`src/rtl/uart_tx_flow.sv`:
```
// 8N1 UART transmitter merging a one-deep control byte buffer with a payload FIFO.
// Pending control bytes always win arbitration over payload in the idle state.
module uart_tx_flow #(
  parameter int unsigned BAUD_DIV = 868
) (
  input  logic       clk,
  input  logic       rst,
  input  logic [7:0] ctl_msg,
  input  logic       ctl_wr,
  input  logic [7:0] data_in,
  input  logic       data_valid,
  output logic       data_ready,
  output logic       tx,
  output logic       busy,
  output logic       ctl_pending,
  output logic       ctl_ovf
);

  typedef enum logic [1:0] {
    IDLE  = 2'd0,
    START = 2'd1,
    DATA  = 2'd2,
    STOP  = 2'd3
  } state_t;

  localparam logic [15:0] BAUD_LAST = 16'(BAUD_DIV - 1);

  state_t      r_state;
  state_t      w_state_next;
  logic [7:0]  r_shift;
  logic [7:0]  w_shift_next;
  logic [2:0]  r_bit_cnt;
  logic [2:0]  w_bit_cnt_next;
  logic [15:0] r_baud_cnt;
  logic [15:0] w_baud_cnt_next;
  logic        r_tx;
  logic        w_tx_next;
  logic [7:0]  r_ctl_msg;
  logic        r_ctl_pending;
  logic        r_ctl_ovf;
  logic        w_baud_tick;
  logic        w_ctl_consume;
  logic        w_data_take;

  assign w_baud_tick   = (r_baud_cnt == BAUD_LAST);
  assign w_ctl_consume = (r_state == IDLE) && r_ctl_pending;
  assign data_ready    = (r_state == IDLE) && !r_ctl_pending && !rst;
  assign w_data_take   = data_ready && data_valid;

  always_comb begin
    w_state_next    = r_state;
    w_shift_next    = r_shift;
    w_bit_cnt_next  = r_bit_cnt;
    w_baud_cnt_next = r_baud_cnt;
    case (r_state)
      IDLE: begin
        w_baud_cnt_next = 16'd0;
        w_bit_cnt_next  = 3'd0;
        if (w_ctl_consume) begin
          w_state_next = START;
          w_shift_next = r_ctl_msg;
        end else if (w_data_take) begin
          w_state_next = START;
          w_shift_next = data_in;
        end
      end
      START: begin
        if (w_baud_tick) begin
          w_state_next    = DATA;
          w_baud_cnt_next = 16'd0;
          w_bit_cnt_next  = 3'd0;
        end else begin
          w_baud_cnt_next = r_baud_cnt + 16'd1;
        end
      end
      DATA: begin
        if (w_baud_tick) begin
          w_baud_cnt_next = 16'd0;
          w_shift_next    = {1'b0, r_shift[7:1]};
          if (r_bit_cnt == 3'd7) begin
            w_state_next = STOP;
          end else begin
            w_bit_cnt_next = r_bit_cnt + 3'd1;
          end
        end else begin
          w_baud_cnt_next = r_baud_cnt + 16'd1;
        end
      end
      STOP: begin
        if (w_baud_tick) begin
          w_state_next    = IDLE;
          w_baud_cnt_next = 16'd0;
        end else begin
          w_baud_cnt_next = r_baud_cnt + 16'd1;
        end
      end
      default: w_state_next = IDLE;
    endcase
  end

  // tx is registered from the next state so the line moves in the same cycle as the state
  always_comb begin
    w_tx_next = 1'b1;
    case (w_state_next)
      START:   w_tx_next = 1'b0;
      DATA:    w_tx_next = w_shift_next[0];
      default: w_tx_next = 1'b1;
    endcase
  end

  always_ff @(posedge clk) begin
    if (rst) begin
      r_state    <= IDLE;
      r_shift    <= 8'h00;
      r_bit_cnt  <= 3'd0;
      r_baud_cnt <= 16'd0;
      r_tx       <= 1'b1;
    end else begin
      r_state    <= w_state_next;
      r_shift    <= w_shift_next;
      r_bit_cnt  <= w_bit_cnt_next;
      r_baud_cnt <= w_baud_cnt_next;
      r_tx       <= w_tx_next;
    end
  end

  // Latest flow-control byte wins; overwrite of an unconsumed byte is flagged sticky
  always_ff @(posedge clk) begin
    if (rst) begin
      r_ctl_msg     <= 8'h00;
      r_ctl_pending <= 1'b0;
      r_ctl_ovf     <= 1'b0;
    end else if (ctl_wr) begin
      r_ctl_msg     <= ctl_msg;
      r_ctl_pending <= 1'b1;
      if (r_ctl_pending && !w_ctl_consume) begin
        r_ctl_ovf <= 1'b1;
      end
    end else if (w_ctl_consume) begin
      r_ctl_pending <= 1'b0;
    end
  end

  assign tx          = r_tx;
  assign busy        = (r_state != IDLE);
  assign ctl_pending = r_ctl_pending;
  assign ctl_ovf     = r_ctl_ovf;

endmodule

```
`config.mk`:
```
export PLATFORM = asap7
export DESIGN_NAME = uart_tx_flow
export DESIGN_NICKNAME = d
export VERILOG_FILES = /design/src/rtl/uart_tx_flow.sv
export SDC_FILE = /design/constraint.sdc
export NUM_CORES = 1
export LEC_CHECK = 0
export BUFFER_PORTS_ARGS = -buffer_cell BUFx2_ASAP7_75t_R
export CAP_MARGIN = 30
export CORE_ASPECT_RATIO = 0.9
export CORE_MARGIN = 1
export CORE_UTILIZATION = 60
export CORNER = TC
export CTS_BUF_LIST = BUFx16f_ASAP7_75t_R
export CTS_CLUSTER_SIZE = 20
export DETAILED_ROUTE_END_ITERATION = 10
export PLACE_DENSITY_LB_ADDON = 0.1
export SKIP_CTS_REPAIR_TIMING = 1
export SYNTH_ARGS = -nofsm -noshare
export SYNTH_HDL_FRONTEND = slang
export SYNTH_SLANG_ARGS = --single-unit
```
`constraint.sdc`:
```
# times in ps, capacitances in fF
create_clock -name clk -period 553 [get_ports clk]
set_clock_uncertainty 15 [all_clocks]
set_input_delay 110.6 -clock clk [delete_from_list [all_inputs] [get_ports clk]]
set_output_delay 110.6 -clock clk [all_outputs]
set_load 1 [all_outputs]
```
`asap7_excerpts/config.mk`:
```
# Some lines of asap7/config.mk
# A value set with ?= is a default, which the design's own settings replace.
export DONT_USE_CELLS          = *x1p*_ASAP7* *xp*_ASAP7*
export DONT_USE_CELLS          += SDF* ICG*
export IO_PLACER_H             ?= M4
export IO_PLACER_V             ?= M5
export MIN_ROUTING_LAYER       ?= M2
export MIN_CLK_ROUTING_LAYER   ?= M4
export MAX_ROUTING_LAYER       ?= M7
```
`asap7_excerpts/tech.lef`:
```
# Some lines of asap7/lef/asap7_tech_1x_201209.lef
LAYER M1
  TYPE ROUTING ;
  DIRECTION VERTICAL ;
  PITCH 0.036 ;
  WIDTH 0.018 ;
END M1
LAYER M2
  TYPE ROUTING ;
  DIRECTION HORIZONTAL ;
  WIDTH 0.018 ;
  PITCH 0.045 0.036 ;
END M2
LAYER M3
  TYPE ROUTING ;
  DIRECTION VERTICAL ;
  PITCH 0.036 ;
  WIDTH 0.018 ;
END M3
LAYER M4
  TYPE ROUTING ;
  DIRECTION HORIZONTAL ;
  PITCH 0.048 ;
  WIDTH 0.024 ;
END M4
LAYER M5
  TYPE ROUTING ;
  DIRECTION VERTICAL ;
  PITCH 0.048 ;
  WIDTH 0.024 ;
END M5
LAYER M6
  TYPE ROUTING ;
  DIRECTION HORIZONTAL ;
  PITCH 0.064 ;
  WIDTH 0.032 ;
END M6
LAYER M7
  TYPE ROUTING ;
  DIRECTION VERTICAL ;
  PITCH 0.064 ;
  WIDTH 0.032 ;
  TYPE ROUTING ;
  DIRECTION VERTICAL ;
END M7
# Some lines of asap7/lef/asap7sc7p5t_28_R_1x_220121a.lef
SITE asap7sc7p5t
  CLASS CORE ;
  SIZE 0.054 BY 0.270 ;
END asap7sc7p5t
```
`asap7_excerpts/setRC.tcl`:
```
# Some lines of asap7/setRC.tcl
# Resistance in kohm and capacitance in fF, per um of wire. Final timing uses extracted values instead.
set_layer_rc -layer M2 -resistance 4.62311E-02 -capacitance 1.84542E-01
set_layer_rc -layer M3 -resistance 3.63251E-02 -capacitance 1.53955E-01
set_layer_rc -layer M4 -resistance 2.03083E-02 -capacitance 1.89434E-01
set_layer_rc -layer M5 -resistance 1.93005E-02 -capacitance 1.71593E-01
set_layer_rc -layer M6 -resistance 1.18619E-02 -capacitance 1.76146E-01
set_layer_rc -layer M7 -resistance 1.25311E-02 -capacitance 1.47030E-01
set_wire_rc -signal -resistance 3.23151E-02 -capacitance 1.73323E-01
set_wire_rc -clock -resistance 5.13971E-02 -capacitance 1.44549E-01
```
`asap7_excerpts/cells.lib`:
```
/* Excerpt of the cell library that the flow read, with its values unchanged. It holds, for a
   selection of cell families, the type with the most total area after synthesis (run 1). It also
   covers part of the worst setup path after synthesis (run 1). Delay tables are given for some arcs
   of that path. Where several tables fit an arc's edges, the slowest sets its delay; tables that
   set no delay on this path are left out. Further tables are examples, with their first few index
   points only. Units and nominal conditions, the same in each file, are given once. Other cells,
   attributes and tables are omitted. */
/* asap7/lib/NLDM/asap7sc7p5t_OA_RVT_TT_nldm_211120.lib.gz */
library (asap7sc7p5t_OA_RVT_TT_nldm_211120) {
  delay_model : table_lookup;
  capacitive_load_unit (1,ff);
  leakage_power_unit : "1pW";
  time_unit : "1ps";
  voltage_unit : "1V";
  nom_temperature : 25;
  nom_voltage : 0.7;
  operating_conditions (PVT_0P7V_25C) {
    process : 1;
    temperature : 25;
    voltage : 0.7;
  }
  cell (OA211x2_ASAP7_75t_R) {
    area : 0.11664;
    leakage_power () {
      value : 158.446;
    }
    pin (Y) {
      direction : output;
      function : "(A1 * B * C) + (A2 * B * C)";
    }
    pin (A1) {
      direction : input;
      capacitance : 0.488092;
    }
    pin (A2) {
      direction : input;
      capacitance : 0.516908;
    }
    pin (B) {
      direction : input;
      capacitance : 0.393812;
    }
    pin (C) {
      direction : input;
      capacitance : 0.404454;
    }
  }
}
/* asap7/lib/NLDM/asap7sc7p5t_SEQ_RVT_TT_nldm_220123.lib */
library (asap7sc7p5t_SEQ_RVT_TT_nldm_220123) {
  lu_table_template (delay_template_7x7) {
    variable_1 : input_net_transition;
    variable_2 : total_output_net_capacitance;
  }
  power_lut_template (passive_power_template_7x1) {
    variable_1 : input_transition_time;
  }
  cell (DFFHQNx1_ASAP7_75t_R) {
    area : 0.2916;
    leakage_power () {
      value : 229.737;
    }
    pin (QN) {
      direction : output;
      function : "IQN";
      timing () {
        related_pin : "CLK";
        timing_sense : non_unate;
        timing_type : rising_edge;
        cell_fall (delay_template_7x7) {
          index_1 ("5, 10, 20, 40, 80, 160, 320");
          index_2 ("0.72, 1.44, 2.88, 5.76, 11.52, 23.04, 46.08");
          values ( \
            "45.3965, 50.6291, 58.9449, 71.3712, 92.0028, 130.155, 205.035", \
            "47.1353, 52.3665, 60.6831, 73.1098, 93.7363, 131.906, 206.78", \
            "50.4067, 55.6394, 63.9543, 76.3841, 97.0178, 135.181, 210.049", \
            "56.0443, 61.2689, 69.5821, 82.014, 102.663, 140.816, 215.688", \
            "63.7522, 69.0054, 77.3232, 89.7627, 110.403, 148.556, 223.446", \
            "74.2208, 79.4393, 87.7537, 100.194, 120.85, 159.017, 233.905", \
            "88.24, 93.4425, 101.744, 114.199, 134.848, 173.039, 247.907" \
          );
        }
      }
    }
    pin (CLK) {
      direction : input;
      capacitance : 0.474736;
      internal_power () {
        when : "(!D * !QN)";
        fall_power (passive_power_template_7x1) {
          index_1 ("5, 10");
          values ( \
            "0.573837, 0.570405" \
          );
        }
      }
    }
    pin (D) {
      direction : input;
      capacitance : 0.558822;
    }
    ff (IQN,IQNN) {
      clocked_on : "CLK";
      next_state : "!D";
    }
  }
}
/* asap7/lib/NLDM/asap7sc7p5t_SIMPLE_RVT_TT_nldm_211120.lib.gz */
library (asap7sc7p5t_SIMPLE_RVT_TT_nldm_211120) {
  lu_table_template (delay_template_7x7_x1) {
    variable_1 : input_net_transition;
    variable_2 : total_output_net_capacitance;
  }
  power_lut_template (power_template_7x7_x1) {
    variable_1 : input_transition_time;
    variable_2 : total_output_net_capacitance;
  }
  cell (AND3x1_ASAP7_75t_R) {
    area : 0.08748;
    leakage_power () {
      value : 100.76;
    }
    pin (Y) {
      direction : output;
      function : "(A * B * C)";
    }
    pin (A) {
      direction : input;
      capacitance : 0.589755;
    }
    pin (B) {
      direction : input;
      capacitance : 0.553015;
    }
    pin (C) {
      direction : input;
      capacitance : 0.55229;
    }
  }
  cell (NAND2x1_ASAP7_75t_R) {
    area : 0.08748;
    leakage_power () {
      value : 91.2355;
    }
    pin (Y) {
      direction : output;
      function : "(!A) + (!B)";
      internal_power () {
        related_pin : "B";
        rise_power (power_template_7x7_x1) {
          index_1 ("5, 10, 20");
          index_2 ("0.72, 1.44, 2.88");
          values ( \
            "0.193895, 0.201608, 0.207855", \
            "0.186267, 0.19231, 0.1993", \
            "0.178721, 0.183319, 0.190284" \
          );
        }
      }
    }
    pin (A) {
      direction : input;
      capacitance : 0.990183;
    }
    pin (B) {
      direction : input;
      capacitance : 0.990331;
    }
  }
  cell (OR5x1_ASAP7_75t_R) {
    area : 0.11664;
    pin (Y) {
      direction : output;
      function : "(A) + (B) + (C) + (D) + (E)";
      timing () {
        related_pin : "D";
        timing_sense : positive_unate;
        timing_type : combinational;
        cell_fall (delay_template_7x7_x1) {
          index_1 ("5, 10, 20, 40, 80, 160, 320");
          index_2 ("0.72, 1.44, 2.88, 5.76, 11.52, 23.04, 46.08");
          values ( \
            "44.6908, 49.2115, 56.4954, 68.3549, 88.8618, 127.063, 201.907", \
            "45.8259, 50.3696, 57.6235, 69.4994, 90.048, 128.197, 203.048", \
            "47.8468, 52.3726, 59.6515, 71.5095, 92.0576, 130.219, 205.047", \
            "51.3961, 55.9351, 63.1926, 75.0521, 95.6129, 133.757, 208.621", \
            "56.8545, 61.5112, 68.937, 80.9289, 101.544, 139.736, 214.59", \
            "64.6444, 69.4907, 77.1637, 89.4684, 110.467, 149.096, 224.027", \
            "76.0607, 81.3462, 89.5397, 102.439, 123.923, 162.694, 238.036" \
          );
        }
      }
    }
    pin (A) {
      direction : input;
      capacitance : 0.516661;
    }
    pin (B) {
      direction : input;
      capacitance : 0.469667;
    }
    pin (C) {
      direction : input;
      capacitance : 0.468006;
    }
    pin (D) {
      direction : input;
      capacitance : 0.468636;
    }
    pin (E) {
      direction : input;
      capacitance : 0.505944;
    }
  }
  cell (XOR2x2_ASAP7_75t_R) {
    area : 0.16038;
    pin (Y) {
      direction : output;
      function : "(A * !B) + (!A * B)";
      timing () {
        related_pin : "B";
        timing_sense : negative_unate;
        timing_type : combinational;
        when : "A";
        cell_rise (delay_template_7x7_x1) {
          index_1 ("5, 10, 20, 40, 80, 160, 320");
          index_2 ("1.44, 2.88, 5.76, 11.52, 23.04, 46.08, 92.16");
          values ( \
            "32.5345, 36.3248, 42.84, 54.7157, 77.7193, 123.356, 214.509", \
            "34.2749, 38.0655, 44.5554, 56.4433, 79.4343, 125.095, 216.234", \
            "37.7394, 41.5295, 48.0387, 59.902, 82.9035, 128.555, 219.702", \
            "43.6157, 47.4716, 53.9766, 65.8144, 88.7999, 134.452, 225.6", \
            "52.0016, 55.7896, 62.2897, 74.1808, 97.1982, 142.854, 233.986", \
            "63.9462, 67.7605, 74.2719, 86.1931, 109.219, 154.952, 246.014", \
            "81.2097, 85.0174, 91.5746, 103.507, 126.559, 172.199, 263.328" \
          );
        }
      }
    }
    pin (A) {
      direction : input;
      capacitance : 0.920837;
    }
    pin (B) {
      direction : input;
      capacitance : 0.972031;
    }
  }
}
```
Yosys cells after proc, flatten, opt, wreduce, memory -nomap -nowiden
Cells that the tools add are included.
{ "op_classes": {"n_reduce_logical": 17, "add_sub_neg": 2, "n_mux": 20, "eq_ne": 11} }
{ "op_table": {"columns": ["operator", "n"], "rows": [
  ["$pmux 16 s2", 1],
  ["$mux 8", 3],
  ["$add 16x1->16 const B", 1],
  ["$eq 16x10->1 const B", 1],
  ["$mux 16", 1],
  ["$pmux 8 s2", 1],
  ["$mux 2", 6],
  ["$mux 3", 3],
  ["$pmux 3 s3", 1],
  ["$pmux 2 s4", 1],
  ["$eq 2x2->1 const B", 3],
  ["$ne 2x2->1 const B", 3],
  ["$reduce_bool 2->1", 3],
  ["$logic_and 1x1->1", 5],
  ["$eq 2x1->1 const B", 2],
  ["$reduce_and 4->1", 1],
  ["$add 3x1->3 const B", 1],
  ["$eq 3x3->1 const B", 1],
  ["$logic_not 1->1", 3],
  ["$ne 3x3->1 const B", 1],
  ["$reduce_and 3->1", 1],
  ["$reduce_bool 3->1", 1],
  ["$reduce_or 3->1", 1],
  ["$logic_not 2->1", 1],
  ["3 further kinds", 4]
]} }
{ "totals": {"out_inout_bits": 5, "inputBits": 20, "reg_bits": 40, "word_cells": 59} }

Logic depth before layout (Yosys ltp)
Gate-level depths: netlist (run 1).
{ "logic_depth": {"depth_word": 9, "depth_mapped": 8, "depth_no_buf": 6} }

Worst setup path before layout (run 1)
OpenSTA, ideal clock, no wires.
{ "synth_timing": {"kind": "register -> register", "start": "register r_baud_cnt[0]", "end": "register r_baud_cnt[15]", "arrival_time_ps": 314.5, "path_stages_with_launch": 7, "setup_slack_ps": 208.5, "required_time_ps": 523.0, "synth_period_minus_slack_ps": 344.5, "path_buffers": 0, "setup_ps": 15.0, "cell_sequence": "DFFHQNx1 OR5x1 OR5x1 OR3x1 OR3x1 XOR2x2 AND2x4"} }
{ "synth_via": {"elab_chain_len": 3, "word_cells_on_any_way": 4, "cone_classes": "add/sub (1); eq/ne (1); mux (2)"} }
{ "synth_lines": {"columns": ["item", "line", "source"], "rows": [
  ["start: declaration", "34", "logic [15:0] r_baud_cnt;"],
  ["start signal: assignment", "122", "r_baud_cnt <= w_baud_cnt_next;"],
  ["$add 16x1->16 / $eq 16x10->1 (equally long branches)", null, null],
  ["$mux 16 (*)", "68, 77, 90", null],
  ["$pmux 16 s2 (*)", "55", "case (r_state)"]
]} }
Mark *: on every way between the ends. The rest lies on a longest branch, timed or not.
A chain may end at the register's enable or synchronous reset.

Worst setup path in the final report (run 1)
{ "layout_timing": {"start": "input rst", "end": "output data_ready"} }
{ "layout_via": {"elab_chain_len": 2} }
{ "layout_lines": {"columns": ["item", "line", "source"], "rows": [
  ["start: declaration", "7", "input logic rst,"],
  ["$logic_not 1->1", "47", "assign data_ready = (r_state == IDLE) && !r_ctl_pending && !rst;"],
  ["$logic_and 1x1->1", "47", null],
  ["end: declaration", "12", "output logic data_ready,"]
]} }
No other way between the ends.

The excerpt's cells in the synthesized netlist (run 1)
{ "synth_cells_by_type": {"columns": ["lib_cell", "n", "area_um2"], "rows": [
  ["DFFHQNx1", 40, 11.664],
  ["NAND2x1", 25, 2.187],
  ["AND3x1", 16, 1.400],
  ["OA211x2", 10, 1.166],
  ["XOR2x2", 2, 0.321],
  ["OR5x1", 2, 0.233],
  ["other types (21)", 108, 10.089],
  ["total", 203, 27.060]
]} }

Slew, load and delay along the worst setup path after synthesis (run 1)
OpenSTA, ideal clock, no wires.
{ "synth_path_start": {"kind": "register -> register", "launch_clk_at_ps": 0.0} }
{ "synth_path_arcs": {"columns": ["lib_cell", "pins", "edges", "in_slew_ps", "fanout", "load_fF", "cell_delay_ps", "out_arrival_ps"], "rows": [
  ["DFFHQNx1", "CLK -> QN", "rise -> fall", 0.0, 6, 4.59, 64.6, 64.6],
  ["OR5x1", "A -> Y", "fall -> fall", 45.8, 5, 3.07, 58.8, 123.4],
  ["OR5x1", "D -> Y", "fall -> fall", 33.0, 4, 2.60, 60.6, 184.0],
  ["OR3x1", "C -> Y", "fall -> fall", 29.7, 4, 2.60, 41.4, 225.4],
  ["OR3x1", "C -> Y", "fall -> fall", 24.6, 2, 1.51, 35.9, 261.3],
  ["XOR2x2", "B -> Y", "fall -> rise", 17.6, 1, 0.99, 35.7, 297.0],
  ["AND2x4", "B -> Y", "rise -> rise", 10.8, 1, 0.56, 17.6, 314.5]
]} }
{ "synth_path_end": {"arrival_time_ps": 314.5, "required_time_ps": 523.0, "setup_slack_ps": 208.5} }

==> impl_metrics.json, run 1 <==
{
  "htree_levels": 2,
  "power.switching_uw": 48.6,
  "power_density_nw_per_um2": 6830,
  "die_y_um": 8.37,
  "cts.clk_slew.worst_paths_ps": 11,
  "dp_cells": 264,
  "ir_drop_mv": 3.26,
  "via_per_inst": 6.80,
  "maxSlewHeadroom_pct": 55.0,
  "critPathMaxFanout": 15,
  "layout_min_cycle_time_ps": 405,
  "yosysSeqAreaShare_pct": 43.1,
  "crit_type": "in -> out",
  "port_buffers": 24,
  "grt_pass1_wl_um": 738,
  "pwr-share-clk_pct": 47.3,
  "r2r_slack_ps": 192,
  "wl_per_cell_um": 1.63,
  "timing.setup.tns_ps": 0,
  "start_kind": "input port",
  "ios": 25,
  "antenna-diode-count": 0,
  "synth_seq_cells": 40,
  "cp.required_ps": 427,
  "core_um2": 43.6,
  "cp_cell_sequence": "BUFx2 -> INVx1 -> AND4x1 -> BUFx2",
  "fin_cells": 272,
  "gr-total-overflow": 0,
  "place.gp.congestion": 0.513,
  "num_rows": 23,
  "sw_frac_of_total_pct": 22.7,
  "finalCritPeriodShare_pct": 73.3,
  "dp_hpwl_um": 323,
  "rsz0062_at_grt": "false",
  "syn_nets": 223,
  "critPathSlowestCell": "INVx1",
  "cp_data_arrival_time_ps": 280,
  "ys_types": 27,
  "maxCapViolCount": 0,
  "fmax_mhz": 2470,
  "slew_viol_final": 0,
  "initial_core_util_pct": 62.1,
  "cts_buffers": 5,
  "yosys_warnings": 1,
  "drive_above_1_share_pct": 34.5,
  "crit_family": "buffers and inverters",
  "fp.dieW_um": 9.08,
  "timing.final.hold_violations": 0,
  "cts.sinks": 40,
  "seqPwrFrac_pct": 43.8,
  "hold_path_class": "reg -> reg",
  "p_int_uw": 165,
  "final_cell_mix": "40 x DFFHQNx1, 25 x NAND2x1, 24 x BUFx2",
  "finalWirelength_um": 443,
  "layout_commonest_cell": "DFFHQNx1",
  "detail-route-antenna-nets": 0,
  "grt_pass1_vias": 1761,
  "grt_start_max_net_pins": 19,
  "syn_area_um2": 27.1,
  "cpPeakStageDelay_ps": 61,
  "vias": 1849,
  "crit_path_frequent_cell": "BUFx2",
  "finalNetCount": 245,
  "clock-root-buffer": "BUFx16f",
  "status": "finished, final reports clean",
  "syn_avg_cell_area_um2": 0.133,
  "area_delta_synth_final_pct": 15.8,
  "post-route-drc-count": 0,
  "tightest_slew_ps": 144,
  "p_leak_nw": 27.5,
  "cp-end-kind": "output pin",
  "dieArea_um2": 76.0,
  "fill_cells": 225,
  "dr.pass1.iters": 4,
  "fin_util_pct": 71.9,
  "cts_tree": "done",
  "crit_buf_inv": 3,
  "drt_iter0_markers": 40,
  "synth_cells": 203,
  "grt_usage_pct": 7.76,
  "clk-insertion-delay-late_ps": 41,
  "cts_buffer_depth": 2,
  "combPwrFrac_pct": 8.9,
  "setup_violations": 0
}
power by group through the flow:
stage	Sequential [mW]	Combinational [mW]	Clock, mW
detailed placement	0.0956	0.0190	0
floorplan	0.0947	0.0160	0
global placement	0.0955	0.0188	0
CTS	0.0937	0.0191	0.102
global route	0.0937	0.0200	0.105
finish	0.0936	0.0191	0.101
cell usage after synthesis:
master | instances | share of area, %
AND2x2 | 6 | 1.9
AND2x4 | 1 | 0.54
AND3x1 | 16 | 5.2
AND4x1 | 5 | 1.9
AND5x1 | 2 | 0.86
AO211x2 | 1 | 0.86
AO21x1 | 4 | 1.3
AO32x1 | 1 | 0.43
AOI211x1 | 1 | 0.65
AOI21x1 | 9 | 3.9
BUFx2 | 9 | 2.4
DFFHQNx1 | 40 | 43
INVx1 | 19 | 3.1
NAND2x1 | 25 | 8.1
NOR2x1 | 8 | 2.6
NOR3x1 | 1 | 0.59
OA211x2 | 10 | 4.3
OA21x2 | 5 | 1.9
OA222x2 | 6 | 3.9
OA22x2 | 1 | 0.54
OA33x2 | 1 | 0.54
OAI21x1 | 3 | 1.3
OR2x2 | 13 | 4.2
OR3x1 | 11 | 3.6
OR4x1 | 1 | 0.38
OR5x1 | 2 | 0.86
XOR2x2 | 2 | 1.2
state kept, by name, indices dropped and copies added, names as in the netlist:
name,flops
r_baud_cnt,16
r_ctl_msg,8
r_shift,8
r_bit_cnt,3
r_state,2
ctl_ovf,1
ctl_pending,1
tx,1
metrics by stage:
step / total power, mW / setup slack [ps] / hold WS (ps) / cell area, um^2
after floorplan: 0.111 / 208 / 44.3 / 27.1
after global placement: 0.114 / 152 / 46.3 / 29.5
after detailed placement: 0.115 / 151 / 47.9 / 29.5
after CTS: 0.214 / 151 / 49.1 / 31.3
after global routing: 0.218 / 142 / 50.7 / 31.3
final: 0.214 / 148 / 49.2 / 31.3
routing by layer:
layer	track usage, %	vias up	wire length [um]
M1	-	754	-
M2	16.9	995	178
M3	14.9	80	212
M4	3.59	20	37
M5	2.80	0	15
M6	0	0	0
M7	0	-	0
worst paths after layout:
| kind | from | end | cells after the start |
|---|---|---|---|
| setup reg to reg | r_baud_cnt[0] | r_baud_cnt[15] | 6 |
| setup / recovery | rst | data_ready | 4 |
| hold reg to reg | r_bit_cnt[2] | r_bit_cnt[2] | 1 |
| hold / removal | r_bit_cnt[2] | r_bit_cnt[2] | 1 |
logic make-up after synthesis:
family          count (synthesis)  synth area share [%]
compound gates                 42                  19.6
xor+xnor                        2                  1.19
buf+inv                        28                  5.50
flops                          40                  43.1
simple gates                   91                  30.7
final cells by class:
class                      count  area [um^2]  area share [%]
sequential                    40         11.7            37.2
clock inverter                 3        0.233           0.745
timing repair buffer          24         1.75            5.58
inverter                      19        0.831            2.65
multi-input combinational    135         13.9            44.4
clock buffer                   5         1.60            5.12
tap                           46         1.34            4.28
No activity file was read; power rests on OpenSTA's default activity.
==> run 2, diff against run 1 <==
--- a/config.mk
+++ b/config.mk
@@ -9,7 +9,7 @@
 export CAP_MARGIN = 30
 export CORE_ASPECT_RATIO = 0.9
 export CORE_MARGIN = 1
-export CORE_UTILIZATION = 60
+export CORE_UTILIZATION = 52
 export CORNER = TC
 export CTS_BUF_LIST = BUFx16f_ASAP7_75t_R
 export CTS_CLUSTER_SIZE = 20
==> constraint.sdc (replaced) <==
# times in ps, capacitances in fF
create_clock -name clk -period 370 [get_ports clk]
set_clock_uncertainty 15 [all_clocks]
set_input_delay 74 -clock clk [delete_from_list [all_inputs] [get_ports clk]]
set_output_delay 74 -clock clk [all_outputs]
set_load 1 [all_outputs]
==> impl_metrics.json, run 2 (synthesis results as in run 1) <==
{
  "rr_worst_depth": 6,
  "largest_registers": "r_baud_cnt (16), r_ctl_msg (8), r_shift (8)",
  "setup_violations": 0,
  "slew_viol_final": 0,
  "fp.dieW_um": 9.60,
  "min_from": "rst",
  "cts_tree": "done",
  "core_um2": 51.0,
  "grt_util_m2_pct": 15.2,
  "status": "finished, final reports clean",
  "fin_util_pct": 62.4,
  "crit_type": "reg -> reg",
  "grt_start_max_net_pins": 19,
  "p_total_uw": 313,
  "power.switching_uw": 67.7,
  "cp-end-kind": "register",
  "htree_levels": 2,
  "grt_pass1_wl_um": 751,
  "maxSlewHeadroom_pct": 53.4,
  "dp_slack_ps": 26.2,
  "cp_data_arrival_time_ps": 351,
  "cts.clk_slew.worst_paths_ps": 10,
  "cts_buffer_depth": 2,
  "gr-total-overflow": 0,
  "ir_drop_mv": 3.69,
  "grt_pass1_vias": 1787,
  "seqPwrFrac_pct": 44.2,
  "startpoint": "r_baud_cnt[2]",
  "grt_usage_pct": 6.93,
  "r2r-start": "r_baud_cnt[2]",
  "cts_buffers": 5,
  "drive_above_1_share_pct": 35.5,
  "place.gp.congestion": 0.534,
  "reg2reg_to": "r_baud_cnt[15]",
  "detail-route-antenna-nets": 0,
  "hold_path_class": "in -> reg",
  "finalWirelength_um": 449,
  "worst_slack_ps": 32.4,
  "finalCritPeriodShare_pct": 91.2,
  "wl_per_cell_um": 1.60,
  "fill_cells": 274,
  "regMostFlops": "r_baud_cnt",
  "drt_iter0_markers": 4,
  "layout_min_cycle_time_ps": 338,
  "clock-root-buffer": "BUFx16f",
  "pwr-share-clk_pct": 45.8,
  "initial_core_util_pct": 53.0,
  "sw_frac_of_total_pct": 21.6,
  "p_leak_nw": 28.4,
  "dr.pass1.iters": 4,
  "port_buffers": 24,
  "area_delta_synth_final_pct": 17.7,
  "start_kind": "register",
  "tightest_slew_ps": 149,
  "timing.final.hold_violations": 0,
  "maxCapViolCount": 0,
  "num_rows": 25,
  "dieArea_um2": 84.9,
  "finalNetCount": 251,
  "endpoint": "r_baud_cnt[15]",
  "post-route-drc-count": 0,
  "largest_reg_flops": 16,
  "vias": 1853,
  "grtUsagem4_pct": 3.03,
  "grt.busiest_layer": "M2",
  "cts.sinks": 40,
  "r2r_slack_ps": 32,
  "cp.required_ps": 384,
  "whs_ps": 41.7,
  "final_cell_mix": "40 x DFFHQNx1, 25 x NAND2x1, 24 x BUFx2",
  "clk-insertion-delay-late_ps": 39,
  "layout_commonest_cell": "DFFHQNx1",
  "fmax_mhz": 2960,
  "ios": 25,
  "combPwrFrac_pct": 10.0,
  "p_int_uw": 246,
  "critPathMaxFanout": 4,
  "antenna-diode-count": 0,
  "timing.setup.tns_ps": 0,
  "grt_util_m3_pct": 13.5,
  "via_per_inst": 6.59,
  "power_density_nw_per_um2": 9840,
  "die_y_um": 8.84,
  "rsz0062_at_grt": "false",
  "dp_hpwl_um": 341
}
-- run 2: power groups by stage --
| stage | Sequential [mW] | Combinational (mW) | Clock [mW] |
|---|---|---|---|
| after floorplan | 0.142 | 0.0240 | 0 |
| after global placement | 0.141 | 0.0308 | 0 |
| after detailed placement | 0.141 | 0.0312 | 0 |
| after CTS | 0.139 | 0.0313 | 0.145 |
| after global routing | 0.139 | 0.0326 | 0.148 |
| final | 0.139 | 0.0312 | 0.144 |
-- run 2: area by class of cell --
| class | count | area [um^2] | share of cell area [%] |
|---|---|---|---|
| repair buffers | 30 | 2.27 | 7.14 |
| flip-flops and latches | 40 | 11.7 | 36.6 |
| clock buffers | 5 | 1.60 | 5.04 |
| clock inverters | 2 | 0.102 | 0.321 |
| inverters | 19 | 0.831 | 2.61 |
| well taps | 50 | 1.46 | 4.58 |
| multi-input cells | 135 | 13.9 | 43.7 |
-- run 2: metrics by stage --
stage | instances | instance area [um^2]
2_1_floorplan | 203 | 27.1
3_3_place_gp | 274 | 30.1
3_5_place_dp | 274 | 30.1
4_1_cts | 281 | 31.8
5_1_grt | 281 | 31.8
6_report | 281 | 31.8
-- run 2: critical path, stage by stage (launching register included) --
cell	delay [ps]
DFFHQNx1	64
OR5x1	54
OR5x1	60
OR3x1	43
OR3x1	37
XOR2x2	36
AND2x4	18
-- run 2: how the worst min path moves through the flow --
stage	cells after the start	slack, ps	endpoint
floorplan	1	44	r_bit_cnt[2]
global placement	1	46	r_bit_cnt[2]
detailed placement	1	47	r_bit_cnt[2]
CTS	2	42	r_bit_cnt[2]
global route	2	41	r_bit_cnt[2]
finish	2	42	r_bit_cnt[2]
-- run 2: metal layers --
layer / share of wire (%) / wire [um]
M5: 3.1 / 14
M7: 0 / 0
M3: 48 / 215
M2: 42 / 190
M4: 6.2 / 28
M6: 0 / 0
==> run 3, diff against run 2 <==
--- a/config.mk
+++ b/config.mk
@@ -5,6 +5,7 @@
 export SDC_FILE = /design/constraint.sdc
 export NUM_CORES = 1
 export LEC_CHECK = 0
+export ABC_CLOCK_PERIOD_IN_PS = 370
 export BUFFER_PORTS_ARGS = -buffer_cell BUFx2_ASAP7_75t_R
 export CAP_MARGIN = 30
 export CORE_ASPECT_RATIO = 0.9
==> constraint.sdc (replaced) <==
# times in ps, capacitances in fF
create_clock -name clk -period 370 [get_ports clk]
set_clock_uncertainty 15 [all_clocks]
set_input_delay 111 -clock clk [delete_from_list [all_inputs] [get_ports clk]]
set_output_delay 111 -clock clk [all_outputs]
set_load 1 [all_outputs]
==> impl_metrics.json, run 3 (synthesis results as in run 1) <==
{
  "hold_path_class": "reg -> reg",
  "clock-root-buffer": "BUFx16f",
  "grt_pass1_vias": 1835,
  "critPathMaxFanout": 4,
  "drive_above_1_share_pct": 36.1,
  "num_rows": 25,
  "timing.final.hold_violations": 0,
  "core_um2": 51.0,
  "dr.pass1.iters": 3,
  "p_total_uw": 317,
  "dieArea_um2": 84.9,
  "p_int_uw": 247,
  "ir_drop_mv": 3.76,
  "ios": 25,
  "largest_registers": "r_baud_cnt (16), r_ctl_msg (8), r_shift (8)",
  "fill_cells": 258,
  "fmax_mhz": 2960,
  "clk-insertion-delay-late_ps": 40,
  "fp.dieW_um": 9.60,
  "start_kind": "register",
  "maxSlewHeadroom_pct": 54.2,
  "fin_util_pct": 62.7,
  "antenna-diode-count": 0,
  "regMostFlops": "r_baud_cnt",
  "htree_levels": 2,
  "maxCapViolCount": 0,
  "cts.sinks": 40,
  "cts_buffers": 5,
  "power.switching_uw": 70.0,
  "cts_buffer_depth": 2,
  "cp-end-kind": "register",
  "detail-route-antenna-nets": 0,
  "status": "finished, final reports clean",
  "port_buffers": 24,
  "multi_input_area_um2": 13.9,
  "dp_hpwl_um": 337,
  "wl_per_cell_um": 1.59,
  "gr-total-overflow": 0,
  "vias": 1889,
  "final_cell_area_um2": 32.0,
  "rsz0062_at_grt": "false",
  "post_dp_cell_area_um2": 30.2,
  "sw_frac_of_total_pct": 22.1,
  "finalCritPeriodShare_pct": 91.2,
  "crit_type": "reg -> reg",
  "final_cell_mix": "40 x DFFHQNx1, 25 x NAND2x1, 24 x BUFx2",
  "seqCellArea_um2": 11.7,
  "tightest_slew_ps": 147,
  "combPwrFrac_pct": 9.9,
  "slew_viol_final": 0,
  "cts_tree": "done",
  "place.gp.congestion": 0.535,
  "timing.setup.tns_ps": 0,
  "via_per_inst": 6.67,
  "layout_commonest_cell": "DFFHQNx1",
  "grt_pass1_wl_um": 756,
  "seqPwrFrac_pct": 43.7,
  "grt_usage_pct": 6.91,
  "pwr-share-clk_pct": 46.4,
  "cts.clk_slew.worst_paths_ps": 10,
  "post-route-drc-count": 0,
  "largest_reg_flops": 16,
  "p_leak_nw": 28.6,
  "finalNetCount": 252,
  "layout_min_cycle_time_ps": 337,
  "cp_data_arrival_time_ps": 350,
  "grt_start_max_net_pins": 19,
  "power_density_nw_per_um2": 9900,
  "finalWirelength_um": 449,
  "area_delta_synth_final_pct": 18.3,
  "cp.required_ps": 383,
  "setup_violations": 0,
  "initial_core_util_pct": 53.0,
  "drt_iter0_markers": 19,
  "die_y_um": 8.84
}
-- run 3: stage by stage --
stage / setup WS [ps] / hold slack (ps) / cells
after floorplan: 25.5 / 44.3 / 203
after global placement: 33.3 / 46.7 / 275
after detailed placement: 28.2 / 47.3 / 275
after CTS: 33.4 / 47.6 / 283
after global routing: 27.6 / 49.9 / 283
final: 32.5 / 46.8 / 283
-- run 3: layout make-up --
type	instances	share of cell area (%)
Clock buffer	5	5.01
Clock inverter	3	0.547
Inverter	19	2.60
Multi-Input combinational cell	135	43.5
Sequential cell	40	36.4
Tap cell	50	4.56
Timing Repair Buffer	31	7.38
-- run 3: final timing paths --
path,from,endpoint,slack [ps],cells after the start
worst max-delay path,r_baud_cnt[2],r_baud_cnt[15],33,6
worst min-delay path,r_bit_cnt[2],r_bit_cnt[2],47,1
worst max register to register,r_baud_cnt[2],r_baud_cnt[15],33,6
worst min register to register,r_bit_cnt[2],r_bit_cnt[2],47,1
-- run 3: power by group through the flow --
stage | Clock (mW) | Sequential, mW | Combinational (mW)
2_1_floorplan | 0 | 0.142 | 0.0240
3_3_place_gp | 0 | 0.141 | 0.0311
3_5_place_dp | 0 | 0.141 | 0.0314
4_1_cts | 0.148 | 0.139 | 0.0315
5_1_grt | 0.151 | 0.139 | 0.0331
6_report | 0.147 | 0.138 | 0.0314
-- run 3: per-layer routing --
layer  up-vias  GRT usage [%]  wire length (um)
M3          73           13.3               215
M1         768              -                 -
M7           -              0                 0
M6           0              0                 0
M4          18           2.73                33
M5           0           2.30                13
M2        1030           15.4               187
-- run 3: critical path, stage by stage (launching register included) --
cell and delay, ps:
DFFHQNx1 63, OR5x1 54, OR5x1 60, OR3x1 43, OR3x1 37, XOR2x2 36, AND2x4 18
